$ cat config.mk
export PLATFORM = ihp-sg13g2
export DESIGN_NAME = truth_table_sequencer
export DESIGN_NICKNAME = d
export VERILOG_FILES = /design/src/rtl/tts_pkg.sv /design/src/rtl/truth_table_sequencer_settle_timer.sv /design/src/rtl/truth_table_sequencer.sv
export SDC_FILE = /design/constraint.sdc
export NUM_CORES = 1
export LEC_CHECK = 0
export ABC_AREA = 1
export BUFFER_PORTS_ARGS = -buffer_cell sg13g2_buf_2
export CAP_MARGIN = 20
export CORE_UTILIZATION = 35
export DETAILED_ROUTE_END_ITERATION = 7
export PLACE_DENSITY = 0.68
export SYNTH_ARGS = -nofsm -noshare
export SYNTH_HDL_FRONTEND = slang
export SYNTH_SLANG_ARGS = --single-unit
$ cat constraint.sdc
create_clock -name clk -period 0.8 [get_ports clk]
set_input_delay 0 -clock clk [delete_from_list [all_inputs] [get_ports clk]]
set_output_delay 0 -clock clk [all_outputs]
set_load 0.02 [all_outputs]
$ cat src/rtl/tts_pkg.sv
// Shared definitions for the truth-table sequencer.
//   tts_state_e   : sequencer FSM states
//   N_IN_DEFAULT  : default number of network inputs (x1, x2)
//   NUM_VEC       : number of input combinations for the default input count
//   F1_TABLE      : truth table of F1(x1,x2) = x1 V x1*not(x2), which reduces to x1
//   num_vec()     : 2**n helper for sizing tables and counters
package tts_pkg;

  typedef enum logic [1:0] {
    IDLE   = 2'd0,
    SETTLE = 2'd1,
    SAMPLE = 2'd2,
    DONE   = 2'd3
  } tts_state_e;

  localparam int N_IN_DEFAULT = 2;
  localparam int NUM_VEC      = 2 ** N_IN_DEFAULT;

  // Bit i is F1 for input vector i, where vector bit 1 is x1.
  localparam logic [NUM_VEC-1:0] F1_TABLE = 4'b1100;

  function automatic int num_vec(input int n);
    return 1 << n;
  endfunction

endpackage

$ cat src/rtl/truth_table_sequencer_settle_timer.sv
// Settle interval timer.
//   clk   : system clock, rising edge
//   rst   : synchronous active-high reset
//   clear : force the count back to zero (has priority over en)
//   en    : count one cycle of settling
//   tc    : high while enabled in the last settle cycle (count == SETTLE_CYCLES-1)
// SETTLE_CYCLES must be in 1..15.
module settle_timer
  import tts_pkg::*;
#(
  parameter int SETTLE_CYCLES = 2
) (
  input  logic clk,
  input  logic rst,
  input  logic clear,
  input  logic en,
  output logic tc
);

  localparam logic [3:0] LAST = 4'(SETTLE_CYCLES - 1);

  logic [3:0] count;

  always_ff @(posedge clk) begin
    if (rst || clear) begin
      count <= '0;
    end else if (en) begin
      count <= count + 4'd1;
    end
  end

  assign tc = en && (count == LAST);

endmodule

$ cat src/rtl/truth_table_sequencer.sv
// Truth-table sequencer: steps a gate network's inputs through every
// combination, waits a settle interval, samples the network output and
// compares it against the expected truth table.
//   clk              : system clock, rising edge
//   rst              : synchronous active-high reset
//   start            : pulse; begins a sweep from IDLE or DONE
//   abort            : pulse; returns to IDLE and clears results (beats start)
//   dut_out          : network output, already synchronous to clk
//   vec_out          : input vector to the network (MSB = x1)
//   busy             : high in SETTLE and SAMPLE
//   done             : high in DONE
//   pass             : high in DONE when no vector mismatched
//   err_count        : mismatching vectors in the last sweep
//   first_fail       : index of the first mismatching vector
//   first_fail_valid : first_fail holds a captured index
//   result_led       : copy of pass for the result LED
//   state_dbg        : current FSM state (tts_state_e encoding)
// Handshake: start and abort are single-cycle pulses sampled on the rising
// edge; there is no ready, a start outside IDLE/DONE is simply dropped.
module truth_table_sequencer
  import tts_pkg::*;
#(
  parameter int                    N_IN          = N_IN_DEFAULT,
  parameter int                    SETTLE_CYCLES = 2,
  parameter logic [2**N_IN-1:0]    EXPECTED      = F1_TABLE
) (
  input  logic            clk,
  input  logic            rst,
  input  logic            start,
  input  logic            abort,
  input  logic            dut_out,
  output logic [N_IN-1:0] vec_out,
  output logic            busy,
  output logic            done,
  output logic            pass,
  output logic [N_IN:0]   err_count,
  output logic [N_IN-1:0] first_fail,
  output logic            first_fail_valid,
  output logic            result_led,
  output logic [1:0]      state_dbg
);

  localparam int            NV       = num_vec(N_IN);
  localparam logic [N_IN:0] ERR_MAX  = (N_IN + 1)'(NV);
  localparam logic [N_IN-1:0] VEC_LAST = '1;

  tts_state_e    state;
  logic          settle_done;
  logic          timer_clear;
  logic          timer_en;
  logic          mismatch;
  logic [N_IN:0] err_next;

  // Counter only runs in SETTLE and is held at zero everywhere else, so
  // every vector starts its settle interval from a clean count.
  assign timer_en    = (state == SETTLE);
  assign timer_clear = (state != SETTLE) || abort;

  settle_timer #(
    .SETTLE_CYCLES(SETTLE_CYCLES)
  ) u_settle_timer (
    .clk  (clk),
    .rst  (rst),
    .clear(timer_clear),
    .en   (timer_en),
    .tc   (settle_done)
  );

  assign mismatch = (dut_out != EXPECTED[vec_out]);

  // Error count after this SAMPLE cycle; used so pass can be registered on
  // the same edge that enters DONE.
  always_comb begin
    err_next = err_count;
    if (mismatch && (err_count != ERR_MAX)) begin
      err_next = err_count + (N_IN + 1)'(1);
    end
  end

  always_ff @(posedge clk) begin
    if (rst || abort) begin
      state            <= IDLE;
      vec_out          <= '0;
      busy             <= 1'b0;
      done             <= 1'b0;
      pass             <= 1'b0;
      err_count        <= '0;
      first_fail       <= '0;
      first_fail_valid <= 1'b0;
      result_led       <= 1'b0;
    end else begin
      case (state)
        IDLE, DONE: begin
          if (start) begin
            state            <= SETTLE;
            vec_out          <= '0;
            busy             <= 1'b1;
            done             <= 1'b0;
            pass             <= 1'b0;
            err_count        <= '0;
            first_fail       <= '0;
            first_fail_valid <= 1'b0;
            result_led       <= 1'b0;
          end
        end
        SETTLE: begin
          if (settle_done) begin
            state <= SAMPLE;
          end
        end
        SAMPLE: begin
          err_count <= err_next;
          if (mismatch && !first_fail_valid) begin
            first_fail       <= vec_out;
            first_fail_valid <= 1'b1;
          end
          if (vec_out == VEC_LAST) begin
            state      <= DONE;
            busy       <= 1'b0;
            done       <= 1'b1;
            pass       <= (err_next == '0);
            result_led <= (err_next == '0);
          end else begin
            vec_out <= vec_out + N_IN'(1);
            state   <= SETTLE;
          end
        end
        default: begin
          state <= IDLE;
        end
      endcase
    end
  end

  assign state_dbg = state;

endmodule
Yosys cells after proc, flatten, opt, wreduce, memory -nomap -nowiden
Index checks and enable logic that the tools add are counted.
{"block": "word_totals", "regBits": 17, "output_inout_bits": 14, "elab_cells": 66, "in_bits": 5}
{"block": "op_classes", "muxes": 24, "add_sub_neg": 3, "n_eq_ne": 13, "n_lt_le_gt_ge": 1, "reduce_logical": 16}
{"op": "$mux W2", "n": 6}
{"op": "$ne A2 B2 Y1 const B", "n": 5}
{"op": "$reduce_and A3 Y1", "n": 3}
{"op": "$pmux W1 S2", "n": 4}
{"op": "$pmux W2 S2", "n": 2}
{"op": "$mux W1", "n": 7}
{"op": "$eq A2 B2 Y1 const B", "n": 3}
{"op": "$mux W3", "n": 2}
{"op": "$pmux W2 S3", "n": 1}
{"op": "$pmux W3 S2", "n": 1}
{"op": "$add A4 B1 Y4 const B", "n": 1}
{"op": "$eq A4 B1 Y1 const B", "n": 1}
{"op": "$reduce_and A2 Y1", "n": 2}
{"op": "$add A3 B1 Y3 const B", "n": 1}
{"op": "$logic_and A1 B1 Y1", "n": 3}
{"op": "$logic_not A3 Y1", "n": 1}
{"op": "$logic_or A1 B1 Y1", "n": 3}
{"op": "$lt A2 B3 Y1 const B", "n": 1}
{"op": "$ne A3 B3 Y1 const B", "n": 1}
{"op": "$add A2 B1 Y2 const B", "n": 1}
{"op": "$bmux W1 S2", "n": 1}
{"op": "$eq A2 B1 Y1 const B", "n": 1}
{"op": "$logic_not A2 Y1", "n": 1}
{"op": "$ne A2 B1 Y1 const B", "n": 1}
{"op": "other kinds (4)", "n": 4}

Depth between registers and ports, before layout
Gate-level depths: netlist (run 1).
{"block": "logic_depth", "word_depth": 8, "mapped_depth": 9, "depth_no_buf": 9}

Cells and area by module
From an unflattened synthesis (run 1), not the netlist that was laid out.
{"block": "hier_totals", "cells_unflattened": 107, "hier_area_um2": 1616.6}
{"mod": "truth_table_sequencer", "area_per_inst_um2": 1251.9, "cells_each": 84, "seq_area_each_um2": 636.9, "n_inst": 1}
{"mod": "settle_timer", "area_per_inst_um2": 364.7, "cells_each": 23, "seq_area_each_um2": 196.0, "n_inst": 1}

Least setup slack after synthesis (run 1)
OpenSTA, ideal clock, no wires.
{"block": "synth_path", "kind": "reg-to-reg", "start": "register vec_out[1]", "end": "register first_fail[1]", "t_arrival_ns": 0.802, "path_buffers": 0, "setup_time_ns": 0.126, "t_required_ns": 0.674, "synth_period_minus_slack_ns": 0.928, "stages_incl_launch_ff": 6, "setup_slack_ns": -0.128, "path_cell_list": "dfrbpq_1 -> xor2_1 -> nand3_1 -> nand2_2 -> nand3_1 -> a21oi_1"}
{"block": "synth_via", "elab_chain_len": 6, "word_cells_on_any_way": 8, "cone_classes": "eq/ne (2); mux (4); reduce/logical (2)"}
{"item": "from (decl)", "line_no": "truth_table_sequencer.sv:32", "text": "output logic [N_IN-1:0] vec_out,"}
{"item": "from (signal assigned)", "line_no": "truth_table_sequencer.sv:124", "text": "vec_out <= vec_out + N_IN'(1);"}
{"item": "$bmux W1 S2", "line_no": "truth_table_sequencer.sv:69", "text": "assign mismatch = (dut_out != EXPECTED[vec_out]);"}
{"item": "$mux W1 (implied by the code)", "line_no": "truth_table_sequencer.sv:69"}
{"item": "$ne A1 B1 Y1", "line_no": "truth_table_sequencer.sv:69"}
{"item": "$logic_and A1 B1 Y1", "line_no": "truth_table_sequencer.sv:113", "text": "if (mismatch && !first_fail_valid) begin"}
{"item": "$ne A2 B2 Y1 (no line)"}
{"item": "$reduce_and A3 Y1 (no line)"}
{"item": "to (signal assigned)", "line_no": "truth_table_sequencer.sv:114", "text": "first_fail <= vec_out;"}
{"item": "to (decl)", "line_no": "truth_table_sequencer.sv:37", "text": "output logic [N_IN-1:0] first_fail,"}
Several ways; a longest one is shown, not always the timed one. The select of a mux whose other input is x is not followed.
A chain may end at the register's enable or synchronous reset.

Final worst setup path (run 1)
{"block": "layout_path", "start": "register vec_out[1]", "end": "register result_led"}
{"block": "layout_via", "elab_chain_len": 8, "word_cells_on_any_way": 11, "cone_classes": "eq/ne (3); mux (5); reduce/logical (3)"}
{"item": "$bmux W1 S2", "line_no": "truth_table_sequencer.sv:69"}
{"item": "$mux W1 (implied by the code)", "line_no": "truth_table_sequencer.sv:69"}
{"item": "$ne A1 B1 Y1", "line_no": "truth_table_sequencer.sv:69"}
{"item": "$logic_and A1 B1 Y1", "line_no": "truth_table_sequencer.sv:75", "text": "if (mismatch && (err_count != ERR_MAX)) begin"}
{"item": "$mux W3", "line_no": "truth_table_sequencer.sv:75"}
{"item": "$logic_not A3 Y1", "line_no": "truth_table_sequencer.sv:122", "text": "result_led <= (err_next == '0);"}
{"item": "$mux W1", "line_no": "truth_table_sequencer.sv:117", "text": "if (vec_out == VEC_LAST) begin"}
{"item": "$pmux W1 S2", "line_no": "truth_table_sequencer.sv:92", "text": "case (state)"}
{"item": "to (signal assigned)", "line_no": "truth_table_sequencer.sv:122"}
{"item": "to (decl)", "line_no": "truth_table_sequencer.sv:39", "text": "output logic result_led,"}
Several ways; a longest one is shown, not always the timed one. The select of a mux whose other input is x is not followed.

==> flow_metrics.tcl, run 1 <==
set metrics [dict create \
    synth.distinct_cells 19 \
    hold_viol 0 \
    grt_max_degree 9 \
    drt_wl_total_mm 3.26 \
    placed_area_sq_um 1930 \
    cp-start-kind "flip-flop" \
    reg2reg_from "vec_out[1]" \
    num_io_pins 19 \
    synth_top_area_share_pct 54.6 \
    nWellTaps 0 \
    slew_viol_final 0 \
    pwr_density_cell_nw_per_um2 789 \
    hpwlAfterDp_mm 2.37 \
    r2r-end "result_led" \
    crit_buf_inv 1 \
    drtIter0Drc 58 \
    worst_slack_ns -0.148 \
    synth_seq_cells 17 \
    clock_sinks 17 \
    place_worst_setup_slack_ns -0.158 \
    clock_skew_ns 0.00813 \
    clk_pin_slew_ns 0.06 \
    crit_fanout 4 \
    holdCritPathClass "input port to flip-flop" \
    via_per_inst 4.98 \
    most-common-layout-cells "buf_2 (26), buf_1 (18), tiehi (17)" \
    seqCellArea_sq_um 838 \
    place_congestion 0.476 \
    outcome "finished with violations" \
    die_area_sq_um 10200 \
    drv_fanout 0 \
    setup_viol 13 \
    cp_common_cell "nand3_1" \
    synthCells 100 \
    worst-endpoint-required_ns 0.89 \
    leakage_nw 138 \
    start_util_pct 36.3 \
    cp_cell_sequence "xor2_1 > nand3_1 > buf_2 > a21oi_2 > nand3_1 > nand2_1" \
    synth_seq_area_share_pct 54.6 \
    cap_violations 0 \
    stdcell_area_sq_um 2090 \
    netlist_area_sq_um 1520 \
    htreeDepth 2 \
    r2r_slack_ns -0.15 \
    rsz0062_at_grt "yes" \
    areaGrowthSynthToFinish_pct 37.4 \
    dr.pass1.iters 4 \
    port_buffers 18 \
    layout.cells.most_common "buf_2" \
    grt_pass1_wl_mm 5.41 \
    fin_crit_sh_pct 119 \
    reg2reg_depth 6 \
    drt.antenna.violating_nets 0 \
    fin_hold_ws_ns 0.0420 \
    hp-start "abort" \
    worst_ep_arrival_time_ns 1.03 \
    instances_no_fill 164 \
    vias 817 \
    grt_pass1_vias 855 \
    synth_area_leaders "dfrbpq_1 (55%), nand2_1 (8.1%), a21oi_1 (7.7%), nand3_1 (7.7%), inv_1 (4.6%)" \
    criticalPathCategory "flip-flop to flip-flop" \
    cts_tree "built" \
    hold_path_depth 4 \
    ctsRootBufferMaster "buf_2" \
    cts_buffer_depth 2 \
    grt_usage_pct 4.94 \
    avgSynthCellArea_sq_um 15.2 \
    grt-ovfl-total 0 \
    nNetsFinal 168 \
    dp.cells 151 \
    dieHeight_um 101 \
    core_sq_um 4190 \
    tightest_slew_ns 0.202 \
    slowest_stage "dfrbpq_2" \
    critical_path.endpoint_type "flip-flop" \
    multiInputGateArea_sq_um 621 \
    antenna_cells 0 \
    die_w_um 101 \
    max_stage_delay_ns 0.20 \
    antenna_found_initial 0 \
    fin_crit_ns 0.948 \
    violations "negative setup slack" \
    slew_headroom_pct 91.9 \
    holdPathEnd "first_fail[0]" \
    clock.fmax_mhz 1050 \
    num_rows 17 \
    clk_latency_ns 0.20 \
    cts_inserted_buffers 5 \
    drc 0 \
    n_fill_cell 263 \
    cp_top_family "simple AND/OR/NAND/NOR gates" \
    p_total_mw 1.65 \
    drive_gt1_share_pct 28.7 \
    critical_path.startpoint "vec_out[1]" \
    peakVddDrop_uv 5430 \
    wl_per_cell_um 19.9 \
    ys_warn_count 1 \
    netlist.top_cell.by_area "dfrbpq_1" \
]
[Yosys cell counts, drive strengths merged]
library cell / number
nor2: 8
buf: 1
nand3: 13
tiehi: 1
nor3: 2
nor2b: 1
nand4: 2
dfrbpq: 17
nand2: 20
nor4: 1
xor2: 2
o21ai: 3
xnor2: 1
a21oi: 13
inv: 15
[how the worst max path moves through the flow]
stage	end	slack, ns	depth (start not counted)
detailed placement	first_fail[1]	-0.16	7
finish	result_led	-0.15	6
floorplan	first_fail[1]	-0.07	5
global route	result_led	-0.23	6
CTS	err_count[1]	-0.11	6
global placement	first_fail[1]	-0.13	7
[area by class of cell]
type                    count  share of cell area, %
repair buffers             41                   17.2
multi-input cells          66                   29.6
clock buffers               5                   2.17
tie cells                  17                   5.89
clock inverters             3                  0.780
inverters                  15                   4.33
flip-flops and latches     17                   40.0
[metal layers]
layer,up-vias,GRT usage (%),wire length (um)
Metal5,-,0,0
Metal4,0,0,78
Metal3,18,6.46,1200
Metal2,351,14.5,1980
Metal1,448,-,-
[worst reg2reg max path: stages, from the launching register on]
cell      delay (ns)
dfrbpq_2        0.20
xor2_1          0.16
nand3_1         0.16
buf_2           0.13
a21oi_2         0.06
nand3_1         0.08
nand2_1         0.04
[sequential cells by signal (all words and copies together) (netlist names)]
| name | cells |
|---|---|
| u_settle_timer.count | 4 |
| result_led | 1 |
| first_fail | 2 |
| busy | 1 |
| first_fail_valid | 1 |
| state_dbg | 2 |
| vec_out | 2 |
| done | 1 |
| err_count | 3 |
[where the power goes]
group | total, mW | internal [mW] | switching [mW]
Sequential | 1.17 | 1.16 | 0.00630
Clock | 0.344 | 0.136 | 0.209
Combinational | 0.141 | 0.0565 | 0.0843
[timing repair]
item | in CTS | in global routing
pin swaps | 3 | 8
endpoints found under the hold margin | 0 | 0
hold buffers | 0 | 0
setup endpoints to repair | 13 | 13
resized for setup | 4 | 9
setup buffers | 2 | 4
[metrics by stage]
stage	utilization, %	setup TNS (ns)
2_1_floorplan	-	-0.453
3_3_place_gp	46.1	-0.834
3_5_place_dp	46.1	-1.13
4_1_cts	48.4	-0.909
5_1_grt	49.9	-2.41
6_report	49.9	-1.17
[cell families after synthesis]
group | synth area share (%)
buffers and inverters | 6.31
xor gates and xnor gates | 2.86
other | 0.476
and+or+nand+nor | 26.2
AOI/OAI and AO/OA | 9.52
DFF | 54.6
Power figures use the tool's default switching activity.
==> run 2: changes to the inputs <==
--- a/config.mk
+++ b/config.mk
@@ -10,7 +10,7 @@
 export CAP_MARGIN = 20
 export CORE_UTILIZATION = 35
 export DETAILED_ROUTE_END_ITERATION = 7
-export PLACE_DENSITY = 0.68
+export PLACE_DENSITY = 0.66
 export SYNTH_ARGS = -nofsm -noshare
 export SYNTH_HDL_FRONTEND = slang
 export SYNTH_SLANG_ARGS = --single-unit
==> constraint.sdc (replaced) <==
create_clock -name clk -period 1.2 [get_ports clk]
set_input_delay 0 -clock clk [delete_from_list [all_inputs] [get_ports clk]]
set_output_delay 0 -clock clk [all_outputs]
set_load 0.02 [all_outputs]
==> flow_metrics.tcl, run 2 (synthesis gave the netlist of run 1 again) <==
set metrics [dict create \
    hpwlAfterDp_mm 2.20 \
    pwr_density_cell_nw_per_um2 574 \
    peakVddDrop_uv 4990 \
    place_congestion 0.488 \
    grt_max_degree 9 \
    start_util_pct 36.3 \
    core_sq_um 4190 \
    cts_tree "built" \
    largest-register "u_settle_timer.count" \
    p_sw_share_pct 17.4 \
    layout.cells.most_common "buf_2" \
    fin_crit_ns 1.04 \
    antenna_cells 0 \
    drive_gt1_share_pct 21.3 \
    largest_reg_flops 4 \
    postCtsSetupBuffers 0 \
    ctsRootBufferMaster "buf_2" \
    clock_sinks 17 \
    outcome "finished, final reports clean" \
    fin_hold_ws_ns 0.0375 \
    grt-ovfl-total 0 \
    holdCritPathClass "input port to flip-flop" \
    port_buffers 18 \
    stdcell_area_sq_um 1860 \
    dieHeight_um 101 \
    drt.antenna.violating_nets 0 \
    p_seq_share_pct 72.9 \
    dp.cells 133 \
    clk_pin_slew_ns 0.06 \
    clockPowerShare_pct 21.2 \
    instances_no_fill 141 \
    wl_per_cell_um 20.1 \
    die_area_sq_um 10200 \
    slew_viol_final 0 \
    worst_ep_arrival_time_ns 1.10 \
    vias 725 \
    worst-endpoint-required_ns 1.26 \
    cts_buffer_depth 2 \
    cp_cell_sequence "xor2_1 > nand2_1 > nand2_1 > nand3_1 > a21oi_1" \
    most-common-layout-cells "buf_2 (23), nand2_1 (17), dfrbpq_1 (17), tiehi (17), inv_1 (16)" \
    antenna_found_initial 0 \
    critical_path.endpoint_type "flip-flop" \
    grt_usage_pct 4.46 \
    slew_headroom_pct 89.6 \
    crit_fanout 5 \
    hold_viol 0 \
    intPower_mw 0.881 \
    nWellTaps 0 \
    setup_viol 0 \
    nNetsFinal 145 \
    fin_setup_tns_ns 0 \
    tightest_slew_ns 0.261 \
    ctsResizeCount 0 \
    slowest_stage "dfrbpq_1" \
    placed_area_sq_um 1800 \
    drt_wl_total_mm 2.83 \
    clk_latency_ns 0.20 \
    via_per_inst 5.14 \
    max_stage_delay_ns 0.24 \
    clock_skew_ns 0.00478 \
    leakage_nw 147 \
    drv_fanout 0 \
    cts-hold-fix-buffers 0 \
    criticalPathCategory "flip-flop to flip-flop" \
    cap_violations 0 \
    drc 0 \
    rsz0062_at_grt "no" \
    htreeDepth 2 \
    num_rows 17 \
    dr.pass1.iters 4 \
    power.switching_mw 0.186 \
    grt_pass1_vias 757 \
    fin_crit_sh_pct 86.5 \
    areaGrowthSynthToFinish_pct 21.9 \
    reg_top3 "u_settle_timer.count (4), err_count (3)" \
    cts_inserted_buffers 5 \
    grt_pass1_wl_mm 4.88 \
    clock.fmax_mhz 964 \
    num_io_pins 19 \
    cp-start-kind "flip-flop" \
    drtIter0Drc 60 \
    die_w_um 101 \
    cp_common_cell "nand2_1" \
    combPwrFrac_pct 5.9 \
]
-- run 2: layer usage --
layer	track usage, %	wire length (um)
Metal5	0	0
Metal4	0	23
Metal3	6.19	1140
Metal2	12.6	1660
-- run 2: critical path: cells and delay by family (launching register included) --
kind / cells / cell delay [ns]
xor+xnor: 1 / 0.22
flops: 1 / 0.24
simple gates: 3 / 0.32
compound gates: 1 / 0.11
-- run 2: power groups by stage --
stage	logic [mW]	registers (mW)	clock network [mW]
after floorplan	0.0380	0.794	0
after global placement	0.0619	0.791	0
after detailed placement	0.0626	0.791	0
after CTS	0.0629	0.777	0.235
after global routing	0.0738	0.777	0.259
final	0.0626	0.778	0.227
-- run 2: cell type report --
class	instances	area (sq um)
Clock buffer	5	45.4
Clock inverter	3	16.3
Fill cell	286	2340
Inverter	15	88.9
Multi-Input combinational cell	66	588
Sequential cell	17	833
Tie cell	17	123
Timing Repair Buffer	18	163
-- run 2: final timing paths --
kind / slack (ns) / from / cells after the start / endpoint
setup / recovery: 0.16 / vec_out[1] / 5 / err_count[1]
hold reg to reg: 0.30 / done / 2 / done
setup reg to reg: 0.16 / vec_out[1] / 5 / err_count[1]
hold / removal: 0.04 / abort / 4 / vec_out[0]
-- run 2: metrics by stage --
| step | total power [mW] | setup slack, ns | utilization (%) |
|---|---|---|---|
| 2_1_floorplan | 0.832 | 0.272 | - |
| 3_3_place_gp | 0.853 | 0.194 | 42.8 |
| 3_5_place_dp | 0.853 | 0.169 | 42.8 |
| 4_1_cts | 1.08 | 0.149 | 44.3 |
| 5_1_grt | 1.11 | 0.0364 | 44.3 |
| 6_report | 1.07 | 0.163 | 44.3 |
